This design was run with modified .lib files in place of the original ASAP7 PDK's. Gate delays, capacitances and power were changed (see the excerpt below), so these are not the results of the original ASAP7. The PDK's .lef, .gds and wire RC files are unchanged.

==> src/rtl/cdb_broadcaster.sv <==
// cdb_broadcaster: per-FU completion FIFOs feed an N-wide registered CDB through a round-robin arbiter.
// Define CDB_BYPASS_EN to let an empty FIFO's live input compete in the same cycle (1-cycle latency).
`ifndef N
`define N 2
`endif
`ifndef PRF_NUM_INDEX_BITS
`define PRF_NUM_INDEX_BITS 6
`endif
`ifndef XLEN
`define XLEN 32
`endif

module cdb_fu_fifo #(
  parameter int DEPTH = 2,
  parameter int W     = 8
) (
  input  logic         clock,
  input  logic         reset,
  input  logic         squash,
  input  logic         push,
  input  logic [W-1:0] push_data,
  input  logic         pop,
  output logic         nonempty,
  output logic         full,
  output logic [W-1:0] head
);
  localparam int PW = (DEPTH > 1) ? $clog2(DEPTH) : 1;
  localparam int CW = $clog2(DEPTH + 1);

  logic [DEPTH-1:0][W-1:0] mem;
  logic [PW-1:0]           rd_ptr, wr_ptr;
  logic [CW-1:0]           count;

  // Pointers wrap by compare so non-power-of-two depths work.
  function automatic logic [PW-1:0] inc(input logic [PW-1:0] p);
    return (p == PW'(DEPTH - 1)) ? '0 : p + PW'(1);
  endfunction

  assign nonempty = (count != '0);
  assign full     = (count == CW'(DEPTH));
  assign head     = mem[rd_ptr];

  always_ff @(posedge clock or negedge reset) begin
    if (!reset) begin
      mem    <= '0;
      rd_ptr <= '0;
      wr_ptr <= '0;
      count  <= '0;
    end else if (squash) begin
      rd_ptr <= '0;
      wr_ptr <= '0;
      count  <= '0;
    end else begin
      if (push) begin
        mem[wr_ptr] <= push_data;
        wr_ptr      <= inc(wr_ptr);
      end
      if (pop) rd_ptr <= inc(rd_ptr);
      case ({push, pop})
        2'b10:   count <= count + CW'(1);
        2'b01:   count <= count - CW'(1);
        default: ;
      endcase
    end
  end
endmodule

module cdb_broadcaster #(
  parameter int N          = `N,
  parameter int NUM_FU     = 4,
  parameter int FIFO_DEPTH = 2,
  parameter int PRF_IDX    = `PRF_NUM_INDEX_BITS,
  parameter int XLEN       = `XLEN
) (
  input  logic                                 clock,
  input  logic                                 reset,
  input  logic                                 squash,
  input  logic [NUM_FU-1:0]                    fu_valid,
  input  logic [NUM_FU-1:0]                    fu_value_valid,
  input  logic [NUM_FU-1:0][PRF_IDX-1:0]       fu_dest_prf,
  input  logic [NUM_FU-1:0][XLEN-1:0]          fu_value,
  output logic [NUM_FU-1:0]                    fu_ready,
  // slot layout, MSB first: valid, value_valid, dest_prf, value
  output logic [N-1:0][PRF_IDX+XLEN+1:0]       cdb_out
);
  localparam int FW = (NUM_FU > 1) ? $clog2(NUM_FU) : 1;

  typedef struct packed {
    logic               value_valid;
    logic [PRF_IDX-1:0] dest_prf;
    logic [XLEN-1:0]    value;
  } ent_t;

  typedef struct packed {
    logic valid;
    ent_t ent;
  } cdb_t;

  ent_t [NUM_FU-1:0]      fu_ent, head, cand;
  logic [NUM_FU-1:0]      nonempty, full, req, gnt, push, pop;
  logic                   alive;
  logic [FW-1:0]          ptr, ptr_nxt;
  logic [N-1:0]           slot_vld;
  logic [N-1:0][FW-1:0]   slot_fu;
  cdb_t [N-1:0]           cdb_nxt;

  // alive keeps fu_ready low until the first edge after reset release.
  assign fu_ready = {NUM_FU{alive}} & ~full;

  generate
    for (genvar i = 0; i < NUM_FU; i++) begin : g_fu
      assign fu_ent[i] = {fu_value_valid[i], fu_dest_prf[i], fu_value[i]};
`ifdef CDB_BYPASS_EN
      assign req[i]  = nonempty[i] | (fu_valid[i] & fu_ready[i]);
      assign cand[i] = nonempty[i] ? head[i] : fu_ent[i];
      assign push[i] = fu_valid[i] & fu_ready[i] & ~(gnt[i] & ~nonempty[i]);
`else
      assign req[i]  = nonempty[i];
      assign cand[i] = head[i];
      assign push[i] = fu_valid[i] & fu_ready[i];
`endif
      assign pop[i] = gnt[i] & nonempty[i];

      cdb_fu_fifo #(.DEPTH(FIFO_DEPTH), .W($bits(ent_t))) u_fifo (
        .clock     (clock),
        .reset     (reset),
        .squash    (squash),
        .push      (push[i]),
        .push_data (fu_ent[i]),
        .pop       (pop[i]),
        .nonempty  (nonempty[i]),
        .full      (full[i]),
        .head      (head[i])
      );
    end
  endgenerate

  // Scan from ptr, granting the first N requesters into slots 0..N-1 in order.
  always_comb begin
    int taken;
    int idx;
    taken    = 0;
    idx      = 0;
    gnt      = '0;
    slot_vld = '0;
    slot_fu  = '0;
    ptr_nxt  = ptr;
    for (int j = 0; j < NUM_FU; j++) begin
      idx = int'(ptr) + j;
      if (idx >= NUM_FU) idx = idx - NUM_FU;
      for (int f = 0; f < NUM_FU; f++) begin
        if (f == idx && req[f] && taken < N) begin
          gnt[f] = 1'b1;
          for (int k = 0; k < N; k++) begin
            if (k == taken) begin
              slot_vld[k] = 1'b1;
              slot_fu[k]  = FW'(f);
            end
          end
          ptr_nxt = (f == NUM_FU - 1) ? '0 : FW'(f + 1);
          taken   = taken + 1;
        end
      end
    end
  end

  always_comb begin
    cdb_nxt = '0;
    for (int k = 0; k < N; k++)
      if (slot_vld[k]) cdb_nxt[k] = {1'b1, cand[slot_fu[k]]};
  end

  always_ff @(posedge clock or negedge reset) begin
    if (!reset) begin
      alive   <= 1'b0;
      ptr     <= '0;
      cdb_out <= '0;
    end else if (squash) begin
      alive   <= 1'b1;
      ptr     <= '0;
      cdb_out <= '0;
    end else begin
      alive   <= 1'b1;
      ptr     <= ptr_nxt;
      cdb_out <= cdb_nxt;
    end
  end
endmodule
==> config.mk <==
export PLATFORM = asap7
export DESIGN_NAME = cdb_broadcaster
export DESIGN_NICKNAME = d
export VERILOG_FILES = /design/src/rtl/cdb_broadcaster.sv
export SDC_FILE = /design/constraint.sdc
export NUM_CORES = 1
export LEC_CHECK = 0
export ABC_CLOCK_PERIOD_IN_PS = 840
export BUFFER_PORTS_ARGS = -buffer_cell BUFx2_ASAP7_75t_R
export CAP_MARGIN = 10
export CORE_ASPECT_RATIO = 0.6
export CORE_MARGIN = 0.75
export CORE_UTILIZATION = 60
export CORNER = WC
export DETAILED_ROUTE_END_ITERATION = 10
export PLACE_DENSITY = 0.87
export SLEW_MARGIN = 20
export SYNTH_ARGS = -nofsm -noshare
export SYNTH_HDL_FRONTEND = slang
export SYNTH_SLANG_ARGS = --single-unit
export WC_NLDM_LIB_FILES = /design/modified/asap7sc7p5t_AO_RVT_SS_nldm_211120.lib /design/modified/asap7sc7p5t_INVBUF_RVT_SS_nldm_220122.lib /design/modified/asap7sc7p5t_OA_RVT_SS_nldm_211120.lib /design/modified/asap7sc7p5t_SIMPLE_RVT_SS_nldm_211120.lib /design/modified/asap7sc7p5t_SEQ_RVT_SS_nldm_220123.lib
==> constraint.sdc <==
# times in ps, capacitances in fF
create_clock -name clock -period 840 [get_ports clock]
set_input_delay 210 -clock clock [delete_from_list [all_inputs] [get_ports clock]]
set_output_delay 210 -clock clock [all_outputs]
set_load 10 [all_outputs]
==> asap7_excerpts/config.mk <==
# Excerpt of asap7/config.mk
# A value set with ?= is a default, which the design's own settings replace.
export DONT_USE_CELLS          = *x1p*_ASAP7* *xp*_ASAP7*
export DONT_USE_CELLS          += SDF* ICG*
export IO_PLACER_H             ?= M4
export IO_PLACER_V             ?= M5
export PLACE_DENSITY ?= 0.60
export MIN_ROUTING_LAYER       ?= M2
export MIN_CLK_ROUTING_LAYER   ?= M4
export MAX_ROUTING_LAYER       ?= M7
==> asap7_excerpts/tech.lef <==
# Excerpt of asap7/lef/asap7_tech_1x_201209.lef
LAYER M1
  TYPE ROUTING ;
  DIRECTION VERTICAL ;
  PITCH 0.036 ;
  WIDTH 0.018 ;
END M1
LAYER M2
  TYPE ROUTING ;
  DIRECTION HORIZONTAL ;
  WIDTH 0.018 ;
  PITCH 0.045 0.036 ;
END M2
LAYER M3
  TYPE ROUTING ;
  DIRECTION VERTICAL ;
  PITCH 0.036 ;
  WIDTH 0.018 ;
END M3
LAYER M4
  TYPE ROUTING ;
  DIRECTION HORIZONTAL ;
  PITCH 0.048 ;
  WIDTH 0.024 ;
END M4
LAYER M5
  TYPE ROUTING ;
  DIRECTION VERTICAL ;
  PITCH 0.048 ;
  WIDTH 0.024 ;
END M5
LAYER M6
  TYPE ROUTING ;
  DIRECTION HORIZONTAL ;
  PITCH 0.064 ;
  WIDTH 0.032 ;
END M6
LAYER M7
  TYPE ROUTING ;
  DIRECTION VERTICAL ;
  PITCH 0.064 ;
  WIDTH 0.032 ;
  TYPE ROUTING ;
  DIRECTION VERTICAL ;
END M7
# Excerpt of asap7/lef/asap7sc7p5t_28_R_1x_220121a.lef
SITE asap7sc7p5t
  CLASS CORE ;
  SIZE 0.054 BY 0.270 ;
END asap7sc7p5t
==> asap7_excerpts/setRC.tcl <==
# Excerpt of asap7/setRC.tcl
# kohm/um and fF/um, for estimates until the routed wires are extracted.
set_layer_rc -layer M2 -resistance 4.62311E-02 -capacitance 1.84542E-01
set_layer_rc -layer M3 -resistance 3.63251E-02 -capacitance 1.53955E-01
set_layer_rc -layer M4 -resistance 2.03083E-02 -capacitance 1.89434E-01
set_layer_rc -layer M5 -resistance 1.93005E-02 -capacitance 1.71593E-01
set_layer_rc -layer M6 -resistance 1.18619E-02 -capacitance 1.76146E-01
set_layer_rc -layer M7 -resistance 1.25311E-02 -capacitance 1.47030E-01
set_wire_rc -signal -resistance 3.23151E-02 -capacitance 1.73323E-01
set_wire_rc -clock -resistance 5.13971E-02 -capacitance 1.44549E-01
==> asap7_excerpts/modified/cells.lib <==
/* Modified .lib (not the original ASAP7 values) */
/* Excerpt of the modified library that the flow read. Cells: for some kinds of gate, the type with
   the most instances after synthesis (run 1). It also covers part of the worst setup path after
   layout (run 1). Delay tables are given for some arcs of that path, cut to the rows and columns
   near its slews and loads. Of an arc's conditions, only those that set its delay on the path are
   kept. The other tables are samples, cut to their first index points. Units and nominal
   conditions, the same in each file, are given once. Other cells, attributes and tables are
   omitted. */
/* /design/modified/asap7sc7p5t_AO_RVT_SS_nldm_211120.lib (modified) */
library (asap7sc7p5t_AO_RVT_SS_nldm_211120) {
  delay_model : table_lookup;
  capacitive_load_unit (1,ff);
  leakage_power_unit : "1pW";
  time_unit : "1ps";
  voltage_unit : "1V";
  input_threshold_pct_fall : 50;
  input_threshold_pct_rise : 50;
  nom_voltage : 0.63;
  output_threshold_pct_fall : 50;
  output_threshold_pct_rise : 50;
  slew_lower_threshold_pct_fall : 10;
  slew_lower_threshold_pct_rise : 10;
  slew_upper_threshold_pct_fall : 90;
  slew_upper_threshold_pct_rise : 90;
  lu_table_template (delay_template_7x7_x1) {
    variable_1 : input_net_transition;
    variable_2 : total_output_net_capacitance;
  }
  power_lut_template (power_template_7x7_x1) {
    variable_1 : input_transition_time;
    variable_2 : total_output_net_capacitance;
  }
  cell (AO21x1_ASAP7_75t_R) {
    area : 0.08748;
    leakage_power () {
      value : 1483.88;
    }
    pin (Y) {
      direction : output;
      function : "(A1 * A2) + (B)";
      internal_power () {
        related_pin : "B";
        when : "(!A1 * !A2)";
        rise_power (power_template_7x7_x1) {
          index_1 ("5, 10");
          index_2 ("0.72, 1.44, 2.88");
          values ( \
            "0.0817417, 0.0844232, 0.0864725", \
            "0.0793739, 0.0821592, 0.0844022" \
          );
        }
      }
    }
    pin (A1) {
      direction : input;
      capacitance : 0.601972;
    }
    pin (A2) {
      direction : input;
      capacitance : 0.618055;
    }
    pin (B) {
      direction : input;
      capacitance : 0.619095;
    }
  }
  cell (AOI221x1_ASAP7_75t_R) {
    area : 0.20412;
    pin (Y) {
      direction : output;
      function : "(!A1 * !B1 * !C) + (!A1 * !B2 * !C) + (!A2 * !B1 * !C) + (!A2 * !B2 * !C)";
      timing () {
        related_pin : "A1";
        timing_sense : negative_unate;
        timing_type : combinational;
        when : "(A2 * !B1 * !B2 * !C)";
        cell_fall (delay_template_7x7_x1) {
          index_1 ("80, 160, 320");
          index_2 ("1.44, 2.88, 5.76");
          values ( \
            "54.2764, 68.494, 94.5094", \
            "73.6627, 92.5413, 122.866", \
            "102.38, 126.69, 166.983" \
          );
        }
      }
    }
    pin (A1) {
      direction : input;
      capacitance : 0.960433;
    }
    pin (A2) {
      direction : input;
      capacitance : 0.907602;
    }
    pin (B1) {
      direction : input;
      capacitance : 0.961897;
    }
    pin (B2) {
      direction : input;
      capacitance : 0.915213;
    }
    pin (C) {
      direction : input;
      capacitance : 0.955447;
    }
  }
}
/* /design/modified/asap7sc7p5t_INVBUF_RVT_SS_nldm_220122.lib (modified) */
library (asap7sc7p5t_INVBUF_RVT_SS_nldm_211120) {
  lu_table_template (delay_template_7x7_x1) {
    variable_1 : input_net_transition;
    variable_2 : total_output_net_capacitance;
  }
  cell (BUFx2_ASAP7_75t_R) {
    area : 0.0729;
    leakage_power () {
      value : 2187.64;
    }
    pin (Y) {
      direction : output;
      function : "A";
      timing () {
        related_pin : "A";
        timing_sense : positive_unate;
        timing_type : combinational;
        cell_rise (delay_template_7x7_x1) {
          index_1 ("20, 40, 80");
          index_2 ("23.04, 46.08, 92.16");
          values ( \
            "110.584, 191.771, 353.988", \
            "118.02, 199.223, 361.437", \
            "129.545, 210.741, 372.989" \
          );
        }
      }
    }
    pin (A) {
      direction : input;
      capacitance : 0.68884;
    }
  }
  cell (INVx1_ASAP7_75t_R) {
    area : 0.04374;
    leakage_power () {
      value : 693.015;
    }
    pin (Y) {
      direction : output;
      function : "!A";
      timing () {
        related_pin : "A";
        timing_sense : negative_unate;
        timing_type : combinational;
        cell_rise (delay_template_7x7_x1) {
          index_1 ("5, 10, 20");
          index_2 ("0.72, 1.44");
          values ( \
            "8.14754, 11.9911", \
            "9.59851, 13.4686", \
            "12.4722, 16.4236" \
          );
        }
      }
    }
    pin (A) {
      direction : input;
      capacitance : 0.711882;
    }
  }
}
/* /design/modified/asap7sc7p5t_OA_RVT_SS_nldm_211120.lib (modified) */
library (asap7sc7p5t_OA_RVT_SS_nldm_211120) {
  lu_table_template (delay_template_7x7_x1) {
    variable_1 : input_net_transition;
    variable_2 : total_output_net_capacitance;
  }
  cell (OA21x2_ASAP7_75t_R) {
    area : 0.10206;
    leakage_power () {
      value : 1871.76;
    }
    pin (Y) {
      direction : output;
      function : "(A1 * B) + (A2 * B)";
    }
    pin (A1) {
      direction : input;
      capacitance : 0.584826;
    }
    pin (A2) {
      direction : input;
      capacitance : 0.618933;
    }
    pin (B) {
      direction : input;
      capacitance : 0.606033;
    }
  }
  cell (OAI21x1_ASAP7_75t_R) {
    area : 0.11664;
    pin (Y) {
      direction : output;
      function : "(!A1 * !A2) + (!B)";
      timing () {
        related_pin : "A2";
        timing_sense : negative_unate;
        timing_type : combinational;
        cell_rise (delay_template_7x7_x1) {
          index_1 ("80, 160, 320");
          index_2 ("1.44, 2.88");
          values ( \
            "37.9614, 50.2574", \
            "47.7841, 63.3933", \
            "61.2576, 81.1157" \
          );
        }
      }
    }
    pin (A1) {
      direction : input;
      capacitance : 1.17219;
    }
    pin (A2) {
      direction : input;
      capacitance : 0.996778;
    }
    pin (B) {
      direction : input;
      capacitance : 1.33102;
    }
  }
}
/* /design/modified/asap7sc7p5t_SIMPLE_RVT_SS_nldm_211120.lib (modified) */
library (asap7sc7p5t_SIMPLE_RVT_SS_nldm_211120) {
  lu_table_template (delay_template_7x7_x1) {
    variable_1 : input_net_transition;
    variable_2 : total_output_net_capacitance;
  }
  power_lut_template (power_template_7x7_x1) {
    variable_1 : input_transition_time;
    variable_2 : total_output_net_capacitance;
  }
  cell (AND2x2_ASAP7_75t_R) {
    area : 0.08748;
    leakage_power () {
      value : 2777.91;
    }
    pin (Y) {
      direction : output;
      function : "(A * B)";
      timing () {
        related_pin : "B";
        timing_sense : positive_unate;
        timing_type : combinational;
        cell_rise (delay_template_7x7_x1) {
          index_1 ("160, 320");
          index_2 ("1.44, 2.88");
          values ( \
            "57.9844, 63.727", \
            "73.4986, 79.8835" \
          );
        }
      }
    }
    pin (A) {
      direction : input;
      capacitance : 0.572795;
    }
    pin (B) {
      direction : input;
      capacitance : 0.627697;
    }
  }
  cell (MAJx2_ASAP7_75t_R) {
    area : 0.13122;
    leakage_power () {
      value : 1829.64;
    }
    pin (Y) {
      direction : output;
      function : "(A * B) + (A * C) + (B * C)";
      timing () {
        related_pin : "A";
        timing_sense : positive_unate;
        timing_type : combinational;
        cell_rise (delay_template_7x7_x1) {
          index_1 ("5, 10");
          index_2 ("1.44, 2.88");
          values ( \
            "27.9048, 33.0876", \
            "29.2472, 34.4155" \
          );
        }
      }
    }
    pin (A) {
      direction : input;
      capacitance : 0.705968;
    }
    pin (B) {
      direction : input;
      capacitance : 1.32871;
    }
    pin (C) {
      direction : input;
      capacitance : 1.12093;
    }
  }
  cell (NAND2x1_ASAP7_75t_R) {
    area : 0.08748;
    leakage_power () {
      value : 928.109;
    }
    pin (Y) {
      direction : output;
      function : "(!A) + (!B)";
      timing () {
        related_pin : "B";
        timing_sense : negative_unate;
        timing_type : combinational;
        cell_rise (delay_template_7x7_x1) {
          index_1 ("80, 160, 320");
          index_2 ("11.52, 23.04");
          values ( \
            "87.6312, 146.193", \
            "112.288, 170.645", \
            "153.629, 220.276" \
          );
        }
      }
    }
    pin (A) {
      direction : input;
      capacitance : 0.91565;
    }
    pin (B) {
      direction : input;
      capacitance : 0.9152;
    }
  }
  cell (NOR2x1_ASAP7_75t_R) {
    area : 0.08748;
    leakage_power () {
      value : 946.771;
    }
    pin (Y) {
      direction : output;
      function : "(!A * !B)";
      timing () {
        related_pin : "A";
        timing_sense : negative_unate;
        timing_type : combinational;
        cell_rise (delay_template_7x7_x1) {
          index_1 ("5, 10, 20");
          index_2 ("0.72, 1.44");
          values ( \
            "11.2952, 15.0618", \
            "12.6172, 16.4117", \
            "14.9058, 18.7287" \
          );
        }
      }
      internal_power () {
        related_pin : "B";
        rise_power (power_template_7x7_x1) {
          index_1 ("5, 10, 20");
          index_2 ("0.72, 1.44");
          values ( \
            "0.238154, 0.24162", \
            "0.231768, 0.235926", \
            "0.226617, 0.23" \
          );
        }
      }
    }
    pin (A) {
      direction : input;
      capacitance : 0.940205;
    }
    pin (B) {
      direction : input;
      capacitance : 0.955654;
    }
  }
  cell (OR3x1_ASAP7_75t_R) {
    area : 0.08748;
    leakage_power () {
      value : 841.218;
    }
    pin (Y) {
      direction : output;
      function : "(A) + (B) + (C)";
      timing () {
        related_pin : "C";
        timing_sense : positive_unate;
        timing_type : combinational;
        cell_rise (delay_template_7x7_x1) {
          index_1 ("20, 40");
          index_2 ("0.72, 1.44, 2.88");
          values ( \
            "27.392, 32.636, 42.6968", \
            "33.9123, 39.1878, 49.2801" \
          );
        }
      }
    }
    pin (A) {
      direction : input;
      capacitance : 0.746883;
    }
    pin (B) {
      direction : input;
      capacitance : 0.694828;
    }
    pin (C) {
      direction : input;
      capacitance : 0.695537;
    }
  }
  cell (TIEHIx1_ASAP7_75t_R) {
    area : 0.04374;
    leakage_power () {
      value : 0.812534;
    }
    pin (H) {
      direction : output;
      function : "1";
    }
  }
  cell (XNOR2x2_ASAP7_75t_R) {
    area : 0.16038;
    leakage_power () {
      value : 3050.36;
    }
    pin (Y) {
      direction : output;
      function : "(A * B) + (!A * !B)";
      timing () {
        related_pin : "A";
        timing_sense : positive_unate;
        timing_type : combinational;
        when : "B";
        cell_rise (delay_template_7x7_x1) {
          index_1 ("5, 10, 20");
          index_2 ("1.44, 2.88");
          values ( \
            "30.2923, 35.8828", \
            "31.5495, 37.1419", \
            "34.0272, 39.6094" \
          );
        }
      }
    }
    pin (A) {
      direction : input;
      capacitance : 1.01948;
    }
    pin (B) {
      direction : input;
      capacitance : 0.970434;
    }
  }
}
/* /design/modified/asap7sc7p5t_SEQ_RVT_SS_nldm_220123.lib (modified) */
library (asap7sc7p5t_SEQ_RVT_SS_nldm_220123) {
  lu_table_template (delay_template_7x7) {
    variable_1 : input_net_transition;
    variable_2 : total_output_net_capacitance;
  }
  power_lut_template (passive_power_template_7x1) {
    variable_1 : input_transition_time;
  }
  cell (DFFASRHQNx1_ASAP7_75t_R) {
    area : 0.37908;
    leakage_power () {
      value : 4725.18;
    }
    pin (QN) {
      direction : output;
      function : "IQN";
      timing () {
        related_pin : "CLK";
        timing_sense : non_unate;
        timing_type : rising_edge;
        cell_fall (delay_template_7x7) {
          index_1 ("20, 40, 80");
          index_2 ("2.88, 5.76, 11.52");
          values ( \
            "138.98, 165.072, 206.578", \
            "147.761, 173.835, 215.386", \
            "161.798, 187.899, 229.456" \
          );
        }
      }
    }
    pin (CLK) {
      direction : input;
      capacitance : 0.581536;
      internal_power () {
        when : "(!D * !RESETN * !SETN * !QN)";
        rise_power (passive_power_template_7x1) {
          index_1 ("5, 10, 20");
          values ( \
            "0.265335, 0.26337, 0.260258" \
          );
        }
      }
    }
    pin (D) {
      direction : input;
      capacitance : 0.707267;
    }
    pin (RESETN) {
      direction : input;
      capacitance : 0.943394;
    }
    pin (SETN) {
      direction : input;
      capacitance : 1.37539;
    }
    ff (IQN,IQNN) {
      clear : "!SETN";
      clocked_on : "CLK";
      next_state : "!D";
      preset : "!RESETN";
    }
  }
}
(results with the modified .lib)
The excerpt's cells in the synthesized netlist (run 1) --
Instances and area:
- AO21x1 | number 444, area 38.841 um^2
- DFFASRHQNx1 | number 411, area 155.802 um^2
- NOR2x1 | number 276, area 24.144 um^2
- INVx1 | number 253, area 11.066 um^2
- AND2x2 | number 178, area 15.571 um^2
- NAND2x1 | number 178, area 15.571 um^2
- OA21x2 | number 168, area 17.146 um^2
- BUFx2 | number 160, area 11.664 um^2
- OR3x1 | number 47, area 4.112 um^2
- XNOR2x2 | number 14, area 2.245 um^2
- OAI21x1 | number 4, area 0.467 um^2
- AOI221x1 | number 2, area 0.408 um^2
- MAJx2 | number 2, area 0.262 um^2
- TIEHIx1 | number 1, area 0.044 um^2
- types not in the excerpt (25) | number 239, area 27.877 um^2
- all cells | number 2377, area 325.221 um^2

Slew, load and delay along the final worst setup path (run 1) --
With extracted wires. A load is pins plus wire; the timer also models wire resistance, so a delay can differ from the table's value at that load.
Launch: path type reg2reg, launch clock arrival 160.2 ps
Arc by arc:
- DFFASRHQNx1 | timing arc CLK->QN, edge in and out rise->fall, input wire delay 0.0 ps, slew at the input 41.4 ps, load 7.48 fF, arc delay 186.5 ps, output arrival 346.7 ps
- NAND2x1 | timing arc B->Y, edge in and out fall->rise, input wire delay 0.3 ps, slew at the input 134.9 ps, load 12.63 fF, arc delay 108.2 ps, output arrival 455.3 ps
- AOI221x1 | timing arc A1->Y, edge in and out rise->fall, input wire delay 4.3 ps, slew at the input 166.5 ps, load 1.88 fF, arc delay 80.6 ps, output arrival 540.3 ps
- OAI21x1 | timing arc A2->Y, edge in and out fall->rise, input wire delay 0.1 ps, slew at the input 87.6 ps, load 2.10 fF, arc delay 44.6 ps, output arrival 585.0 ps
- BUFx2 | timing arc A->Y, edge in and out rise->rise, input wire delay 0.3 ps, slew at the input 64.7 ps, load 25.59 fF, arc delay 127.0 ps, output arrival 712.3 ps
- AND2x2 | timing arc B->Y, edge in and out rise->rise, input wire delay 15.4 ps, slew at the input 226.6 ps, load 0.76 fF, arc delay 61.6 ps, output arrival 789.3 ps
- OR3x1 | timing arc C->Y, edge in and out rise->rise, input wire delay 0.1 ps, slew at the input 20.7 ps, load 0.59 fF, arc delay 26.7 ps, output arrival 816.0 ps
- OA211x2 | timing arc B->Y, edge in and out rise->rise, input wire delay 0.1 ps, slew at the input 15.8 ps, load 0.90 fF, arc delay 42.5 ps, output arrival 858.6 ps
At the end point: arrival time 858.6 ps, data required time 949.0 ps, path slack 90.4 ps

(results with the modified .lib)
==> flow_summary.ini, run 1 <==
[status]
status = completed

[critical_path]
rr_worst_depth = 7
cp_cell_sequence = NAND2x1 > AOI221x1 > OAI21x1 > BUFx2 > AND2x2 > OR3x1 > OA211x2
cp-end-kind = flip-flop
endpoint = cdb_out[29]$_DFF_PN0_
worstPathMaxFanout = 30
required_ps = 949
slowest_stage = DFFASRHQNx1
crit_start = g_fu[0].u_fifo.count[1]$_DFFE_PN0P_
max_stage_delay_ps = 187
r2r_end = cdb_out[29]$_DFF_PN0_
crit_type = flip-flop to flip-flop
rrSetupSlack_ps = 90
cp.arrival_ps = 859
worstSetupStartpointType = flip-flop
regToRegStartpoint = g_fu[0].u_fifo.count[1]$_DFFE_PN0P_

[hold_path]
hold_class = input pin to async pin

[clock_tree]
cts.sinks = 411
ctsResizeCount = 0
cts.clk_slew.worst_paths_ps = 41
cts_buffers = 19
cts_post_setup_buffers_inserted = 0
clockBufferDepth = 3
cts_root_buf = BUFx8
clk_latency_ps = 161
cts_tree = built
hold_buffers = 0
htree_levels = 1

[timing]
setup_viol = 0
worst_pin_slew_ps = 256
finalCritPeriodShare_pct = 89.2
hold_viol = 0
rsz0062_at_grt = no
relSlewSlack_pct = 20.1
skew_ps = 20.3
final.setup.tns_ps = 0
final_max_slew_viol_count = 0
fmax_mhz = 1330
fin_crit_ps = 750

[global_route]
grt_pass1_wl_um = 11800
grt_max_degree = 96
grt.total_usage_pct = 14.8
grt_pass1_vias = 21500
overflow = 0

[place]
place.gp.congestion = 0.608
hpwl_um = 5440
post_dp_cell_area_um2 = 357
portBuffers = 246

[logic_synthesis]
yosysUniqueCellTypes = 39
syn_inst = 2377
synth_area_um2 = 325
syn_avg_cell_area_um2 = 0.137
yosys_warnings = 1
ys_ff_latch = 411
seq_area_frac_synth_pct = 47.9

[die]
coreArea_um2 = 535
ios = 247
die_w_um = 31.6
num_rows = 66
die_h_um = 19.5
initial_core_util_pct = 60.8
design.die.area_um2 = 616

[cells_and_area]
multi_input_area_um2 = 144
antenna_cells_inserted = 0
area_delta_synth_final_pct = 13.5
drive_above_1_share_pct = 26.5
regArea_um2 = 156
final_nets = 3096
final_cell_mix = AO21x1, TIEHIx1, DFFASRHQNx1, NOR2x1, BUFx2
final_common_cell = AO21x1
final_cell_area_um2 = 369
fillCellCount = 2579

[detailed_routing]
firstDrtPassIters = 6
postRouteWirelength_um = 7730
wl_m3_um = 3620
num_vias = 24000
ant_nets = 0
drt-initial-drc-count = 737
route.detailed.drc = 0
avgViaCountPerCell = 7.71
wl_m2_um = 2460
wl_m4_um = 1380
wl_per_cell_um = 2.48

[pwr]
power_density_nw_per_um2 = 8410
p_leak_uw = 3.59
power_uw = 3100
ir_worst_vdd_v = 0.00375

[run]
drv_cap = 0
-- power by group --
part / switching, uW / total (uW) / internal, uW
Sequential: 130 / 966 / 836
Combinational: 850 / 1740 / 887
Clock: 191 / 399 / 208
Total: 1170 / 3100 / 1930
-- synth_stat cells, drive strengths merged --
master / number / area, um^2
NOR2: 276 / 24.1
XNOR2: 14 / 2.25
AO32: 4 / 0.467
DFFASRHQN: 411 / 156
AO21: 444 / 38.8
OR3: 47 / 4.11
AND4: 94 / 9.61
AOI211: 2 / 0.350
AOI21: 6 / 0.700
AO221: 2 / 0.292
MAJ: 2 / 0.262
AO222: 1 / 0.175
OA22: 1 / 0.146
OR4: 2 / 0.204
AND5: 1 / 0.117
BUF: 186 / 14.5
NAND3: 1 / 0.160
TIEHI: 1 / 0.0437
OA211: 43 / 5.02
AND3: 6 / 0.525
INV: 253 / 11.1
XOR2: 2 / 0.321
OAI22: 1 / 0.146
NAND2: 178 / 15.6
OR2: 1 / 0.0875
AO211: 3 / 0.700
AND2: 179 / 15.7
AOI221: 2 / 0.408
OA31: 1 / 0.219
OAI21: 4 / 0.467
OA21: 168 / 17.1
AO22: 41 / 5.67
-- per-layer routing --
metal / track usage, % / share of wire, %
M7: 0 / 0
M6: 0 / 0.013
M5: 2.69 / 3.3
M4: 5.33 / 18
M3: 28.7 / 47
M2: 36.5 / 32
-- critical path, delay by kind of cell (launching register included) --
kind                   cells  cell delay [ps]
AND/OR/NAND/NOR            3              197
buffers and inverters      1              127
flip-flops                 1              187
AO/OA/AOI/OAI              3              168
-- area by class of cell --
type,instances,share of cell area (%)
Tie cell,412,4.88
Clock inverter,4,0.237
Timing Repair Buffer,310,7.38
Tap cell,166,1.31
Multi-Input combinational cell,1526,39.0
Clock buffer,29,2.04
Sequential cell,411,42.2
Inverter,253,3.00
-- metrics by stage --
step | cells | setup WS (ps) | hold WS, ps | utilization [%]
after floorplan | 2788 | 231 | 118 | -
after detailed placement | 3063 | 122 | 120 | 66.7
after CTS | 3096 | 109 | 59.6 | 68.2
after global routing | 3111 | 80.0 | 54.2 | 69.0
after global placement | 3063 | 132 | 120 | 66.7
final | 3111 | 90.4 | 57.5 | 69.0
-- kinds of logic after synthesis --
family,count (synthesis),share of synthesized area [%]
flip-flops,411,47.9
adder cells (fa/ha/maj),2,0.0807
buffers and inverters,439,7.86
AND/OR/NAND/NOR,785,21.6
other,1,0.0134
XOR/XNOR,16,0.789
AO/OA/AOI/OAI,723,21.8
-- worst min path at each step --
stage,endpoint,cells after the start
after floorplan,g_fu[2].u_fifo.mem[39]$_DFFE_PN0P_,2
after global placement,g_fu[2].u_fifo.mem[59]$_DFFE_PN0P_,2
after detailed placement,g_fu[2].u_fifo.mem[55]$_DFFE_PN0P_,2
after CTS,g_fu[1].u_fifo.mem[72]$_DFFE_PN0P_,1
after global routing,g_fu[1].u_fifo.mem[33]$_DFFE_PN0P_,1
final,g_fu[1].u_fifo.mem[72]$_DFFE_PN0P_,1
-- state kept, by name, summed over array words and instances, names as in the netlist --
register and count:
g_fu.u_fifo.mem 312, alive 1, g_fu.u_fifo.rd_ptr 4, g_fu.u_fifo.count 8, cdb_out 80, ptr 2
g_fu.u_fifo.wr_ptr 4
Power figures use the tool's default switching activity.
==> inputs of run 2 (changes only) <==
Settings changed: CORE_UTILIZATION 60 to 55, PLACE_DENSITY 0.87 to 0.82, REMOVE_ABC_BUFFERS set to 1.
(results with the modified .lib)
==> run 2 against run 1 <==
Net effect: worst setup slack got worse by 6.8 ps; via count decreased by 0.93%; highest routed layer is now M7; clock-buffer cell count increased by 2; clock power decreased by 3%; critical path depth decreased by 4; flip-flop and latch count unchanged; routed wire length decreased by 0.45%; clock skew increased by 1.8 ps; design area about the same.
==> flow_summary.ini, run 2 (synthesis gave the netlist of run 1 again) <==
[clock_tree]
clk_latency_ps = 164
cts_tree = built
cts_root_buf = BUFx8
cts_buffers = 19
hold_buffers = 0
cts_post_setup_buffers_inserted = 0
htree_levels = 1
ctsResizeCount = 0
cts.sinks = 411
cts.clk_slew.worst_paths_ps = 36
clockBufferDepth = 3

[global_route]
gr-usage-m4_pct = 3.85
grt.total_usage_pct = 13.6
grt_use_m2_pct = 32.2
grt_use_m3_pct = 27.9
overflow = 0
grt_pass1_wl_um = 11600
grt_max_degree = 79
grt_pass1_vias = 22000
grt.busiest_layer = M2

[cells_and_area]
final_cells = 3130
final_cell_mix = AO21x1, TIEHIx1, DFFASRHQNx1, NOR2x1, BUFx2
area_delta_synth_final_pct = 13.5
drive_above_1_share_pct = 26.8
largest_reg_flops = 312
regMostFlops = g_fu.u_fifo.mem
final_common_cell = AO21x1
final_nets = 3107
antenna_cells_inserted = 0
reg_top3 = g_fu.u_fifo.mem x312, cdb_out x80, g_fu.u_fifo.count x8
final_cell_area_um2 = 369

[detailed_routing]
wl_per_cell_um = 2.46
route.detailed.drc = 0
ant_nets = 0
num_vias = 23800
postRouteWirelength_um = 7700
drt-initial-drc-count = 763
firstDrtPassIters = 7
avgViaCountPerCell = 7.60

[die]
die_h_um = 20.3
coreArea_um2 = 584
num_rows = 69
initial_core_util_pct = 55.6
die_w_um = 32.9
design.die.area_um2 = 669
ios = 247

[run]
drv_cap = 0

[critical_path]
required_ps = 630
cp_cell_sequence = BUFx2 > AOI21x1 > BUFx2
path_buf_inv = 2
cp_top_family = flip-flops
crit_start = g_fu[0].u_fifo.count[0]$_DFFE_PN0P_
cp-end-kind = primary output
crit_type = flip-flop to primary output
max_stage_delay_ps = 183
crit_path_frequent_cell = BUFx2
cp.arrival_ps = 546
worstPathMaxFanout = 8
worstSetupStartpointType = flip-flop
slowest_stage = DFFASRHQNx1
regToRegStartpoint = g_fu[0].u_fifo.count[0]$_DFFE_PN0P_

[place]
dp.cells = 3080
hpwl_um = 5170
portBuffers = 246
place.gp.congestion = 0.582
post_dp_cell_area_um2 = 358
dp_worst_setup_slack_ps = 120

[pwr]
power_density_nw_per_um2 = 8350
power_uw = 3080
clkPwrFrac_pct = 12.5
switchingPower_uw = 1150
power_switching_share_pct = 37.4
p_leak_uw = 3.58
pwr-share-comb_pct = 56.2
internal-power_uw = 1920
p_seq_share_pct = 31.3
ir_worst_vdd_v = 0.00481

[hold_path]
hold_class = input pin to async pin

[timing]
final_max_slew_viol_count = 0
hold_viol = 0
relSlewSlack_pct = 22.0
fmax_mhz = 1320
finalCritPeriodShare_pct = 90.0
hold_slack_ps = 29.0
setup_viol = 0
setup_ws_ps = 83.6
fin_crit_ps = 756
worst_pin_slew_ps = 250
rsz0062_at_grt = no
skew_ps = 22.1

[status]
status = completed
-- run 2: cell types whose count changed in the layout (fill, tap and decap cells not counted), moves of 2 or more --
cell / previous run / this run
BUFx5: 14 / 16
BUFx2: 263 / 272
BUFx12: 0 / 2
BUFx6f: 8 / 14
BUFx12f: 6 / 4
BUFx24: 4 / 2
-- run 2: power groups by stage --
stage               combinational, uW  clock (uW)  sequential [uW]
detailed placement               1690           0              979
finish                           1730         386              965
global placement                 1650           0              974
global route                     1780         400              975
floorplan                        1460           0             1000
CTS                              1690         387              965
-- run 2: path summary, 6_finish.rpt --
kind,end,slack (ps),cells past startpoint
worst max-delay path,fu_ready[0],84,3
worst min-delay path,g_fu[0].u_fifo.mem[64]$_DFFE_PN0P_,29,1
min in group clock,g_fu[2].u_fifo.count[0]$_DFFE_PN0P_,69,2
worst min register to register,g_fu[2].u_fifo.mem[71]$_DFFE_PN0P_,120,2
worst max register to register,cdb_out[29]$_DFF_PN0_,101,7
max in group asynchronous,g_fu[3].u_fifo.mem[51]$_DFFE_PN0P_,490,4
-- run 2: through the flow --
step                util [%]  setup TNS (ps)
floorplan                  -          -40304
global placement        61.1               0
detailed placement      61.2               0
CTS                     62.5               0
global route            63.2               0
finish                  63.2               0
-- run 2: worst register-to-register path: stages, from the launching register on --
cell	delay (ps)
DFFASRHQNx1	183
NAND2x1	110
AOI221x1	80
OAI21x1	42
BUFx3	123
AND2x2	87
AO21x1	28
OA211x2	43
-- run 2: layer usage --
layer	vias to the layer above	wire, um
M7	-	2
M5	4	289
M6	2	0
M4	287	1320
M2	12800	2380
M3	2184	3710
M1	8509	-
-- run 2: area by class of cell --
type / count / area (um^2)
Clock inverter: 3 / 0.467
Tap cell: 173 / 5.04
Fill cell: 3003 / 215
Tie cell: 412 / 18.0
Inverter: 253 / 11.1
Multi-Input combinational cell: 1526 / 144
Clock buffer: 31 / 7.32
Timing Repair Buffer: 321 / 27.7
Sequential cell: 411 / 156
==> inputs of run 3 (changes only) <==
Settings changed: CORE_ASPECT_RATIO 0.6 to 0.5, PLACE_DENSITY 0.82 to 0.81, SYNTH_HIERARCHICAL set to 1, SYNTH_MINIMUM_KEEP_SIZE set to 0.
(results with the modified .lib)
==> run 3 against run 2 <==
Net effect: the flow now finishes with violations (setup timing); utilization is 0.85 points lower; critical path depth is 12 higher; via count is 0.95% higher; sequential share of layout area is 2.0 points lower; clock power is 1% higher; first-iteration DRC count is 18% lower; critical path type is now flip-flop to flip-flop; synthesized cell count hardly changed; worst hold slack better by 18 ps; cell count is 1.0% higher.
==> flow_summary.ini, run 3 <==
[logic_synthesis]
yosysMostFrequentCell = DFFASRHQNx1
yosys_warnings = 36
yosysTopAreaCell = DFFASRHQNx1
yosysUniqueCellTypes = 43
synth_common_cells = DFFASRHQNx1, NOR2x1, INVx1
synth-async-reset-ratio_pct = 100
synth_top_flop_cell = DFFASRHQNx1
synth_area_um2 = 346
ys_ff_latch = 411
syn_avg_cell_area_um2 = 0.145
synth_area_leaders = DFFASRHQNx1, NOR2x1, AO21x2
syn_inst = 2379
synth_top_cell_area_share_pct = 45.1
seq_area_frac_synth_pct = 45.1

[detailed_routing]
postRouteWirelength_um = 7710
num_vias = 24000
wl_m4_um = 1020
firstDrtPassIters = 6
route.detailed.drc = 0
wl_m2_um = 2360
wl_m3_um = 4000
avgViaCountPerCell = 7.59
drt-initial-drc-count = 624
ant_nets = 0
wl_per_cell_um = 2.44

[clock_tree]
clockBufferDepth = 3
cts_tree = built
cts.sinks = 411
cts_root_buf = BUFx8
cts.clk_slew.worst_paths_ps = 38
clk_latency_ps = 165
hold_buffers = 0
cts_buffers = 19
htree_levels = 1

[critical_path]
cp.arrival_ps = 1037
worstPathMaxFanout = 64
crit_type = flip-flop to flip-flop
cp_top_family = buffers and inverters
worstSetupStartpointType = flip-flop
rrSetupSlack_ps = -80
cp_cell_sequence = NAND2x1 > BUFx3 > AND3x1 > AO21x1 > AND2x2 > NOR2x1 > FAx1 > BUFx3 > BUFx6f > XNOR2x2 > OA211x2 > BUFx16f > AND4x1 > AO211x2 > OA211x2
required_ps = 957
regToRegStartpoint = g_fu[1].u_fifo/count[0]$_DFFE_PN0P_
r2r_end = cdb_out[25]$_DFF_PN0_
cp-end-kind = flip-flop
rr_worst_depth = 15
path_buf_inv = 4
slowest_stage = DFFASRHQNx1
max_stage_delay_ps = 134

[cells_and_area]
fillCellCount = 3052
largest_reg_flops = 312
final_cell_mix = TIEHIx1, DFFASRHQNx1, NOR2x1, BUFx2, INVx1
final_common_cell = TIEHIx1
antenna_cells_inserted = 0
final_cell_area_um2 = 387
final_nets = 3150
drive_above_1_share_pct = 33.0
reg_top3 = g_fu.u_fifo/mem x312, cdb_out x80, g_fu.u_fifo/count x8
regMostFlops = g_fu.u_fifo/mem
area_delta_synth_final_pct = 12.1

[timing]
rsz0062_at_grt = yes
fin_crit_ps = 920
worst_pin_slew_ps = 247
hold_viol = 0
setup_viol = 81
setup_ws_ps = -80.4
finalCritPeriodShare_pct = 110
skew_ps = 20.5
final.setup.tns_ps = -3745
fmax_mhz = 1090
hold_slack_ps = 46.7
final_max_slew_viol_count = 0
relSlewSlack_pct = 22.7

[status]
violations = setup timing
status = finished, violations left

[pwr]
power_density_nw_per_um2 = 9960
p_leak_uw = 3.71
ir_worst_vdd_v = 0.00613

[place]
hpwl_um = 5130
post_dp_cell_area_um2 = 375
portBuffers = 246
place.gp.congestion = 0.605

[die]
design.die.area_um2 = 710
die_h_um = 19.2
ios = 247
initial_core_util_pct = 55.6
coreArea_um2 = 622
num_rows = 65
die_w_um = 36.9

[global_route]
grt_pass1_vias = 22300
grt_pass1_wl_um = 11700
overflow = 0
grt.total_usage_pct = 12.9
grt_max_degree = 111

[hold_path]
hold_class = input pin to async pin

[run]
drv_cap = 0
==> run 3: cell count changes in the layout (fill, tap and decap cells not counted), moves of 36 or more <==
cell | before | now
AND2x2 | 178 | 113
AO211x2 | 3 | 39
AO21x1 | 444 | 196
AO21x2 | 0 | 174
AO22x1 | 21 | 114
NOR2x1 | 276 | 320
OR3x1 | 47 | 10
==> run 3: report_power, final <==
group          switching, uW  leakage [uW]  internal (uW)  total, uW
sequential               145          1.13            893       1040
combinational           1070          2.40           1360       2430
clock                    190         0.185            199        390
total                   1400          3.71           2450       3860
==> run 3: cells by family (layout without fill, tap and decap cells) <==
family	Yosys count	in the layout	synth area share, %
xor+xnor	19	19	0.882
other cells	5	412	0.0633
fa+ha+maj	1	1	0.0591
buf+inv	451	664	10.0
compound gates	751	751	24.3
simple gates	741	741	19.6
flops	411	411	45.1
==> run 3: what timing repair did <==
action	in CTS	in global routing
gates resized for setup	26	10
endpoints found under the setup margin	81	85
pin swaps	8	4
cloned	6	0
setup buffers	4	1
==> run 3: metrics by stage <==
| step | setup WS, ps | util [%] | cells | power, uW |
|---|---|---|---|---|
| 2_1_floorplan | -851 | - | 2598 | 3000 |
| 3_3_place_gp | -34.1 | 60.3 | 3113 | 3340 |
| 3_5_place_dp | -53.9 | 60.3 | 3113 | 3370 |
| 4_1_cts | -46.3 | 62.0 | 3157 | 3830 |
| 5_1_grt | -86.5 | 62.3 | 3162 | 3960 |
| 6_report | -80.4 | 62.3 | 3162 | 3860 |
==> run 3: worst reg2reg max path, delay by kind of cell, from the launching register on <==
family          cells  stage delay, ps
compound gates      4             174
xor+xnor            1              50
buf+inv             4             196
fa+ha+maj           1              83
flops               1             134
simple gates        5             238
==> run 3: final cells by class <==
type | count | area (um^2) | share of cell area (%)
clock buffer | 29 | 7.23 | 1.87
timing repair buffer | 367 | 34.0 | 8.78
tie | 412 | 18.0 | 4.65
clock inverter | 5 | 0.860 | 0.222
inverter | 263 | 11.7 | 3.01
multi-input combinational | 1512 | 155 | 40.0
sequential | 411 | 156 | 40.2
tap | 163 | 4.75 | 1.23
==> run 3: worst max-delay path by stage <==
stage	from	to	slack, ps	cells after the start
after floorplan	ptr[0]$_DFFE_PN0P_	cdb_out[0]$_DFF_PN0_	-851	11
after global placement	g_fu[1].u_fifo/count[1]$_DFFE_PN0P_	cdb_out[30]$_DFF_PN0_	-34	14
after detailed placement	g_fu[1].u_fifo/count[1]$_DFFE_PN0P_	cdb_out[3]$_DFF_PN0_	-54	13
after CTS	g_fu[1].u_fifo/count[0]$_DFFE_PN0P_	cdb_out[20]$_DFF_PN0_	-46	14
after global routing	g_fu[1].u_fifo/count[0]$_DFFE_PN0P_	cdb_out[1]$_DFF_PN0_	-87	14
final	g_fu[1].u_fifo/count[0]$_DFFE_PN0P_	cdb_out[25]$_DFF_PN0_	-80	15
==> run 3: layer usage <==
layer  vias up  GRT usage [%]  share of wire (%)
M1        8698              -                  -
M2       13000           28.7                 31
M3        1939           28.8                 52
M4         318           2.33                 13
M5           2           3.08                4.3
M6           0              0                  0
M7           -              0                  0
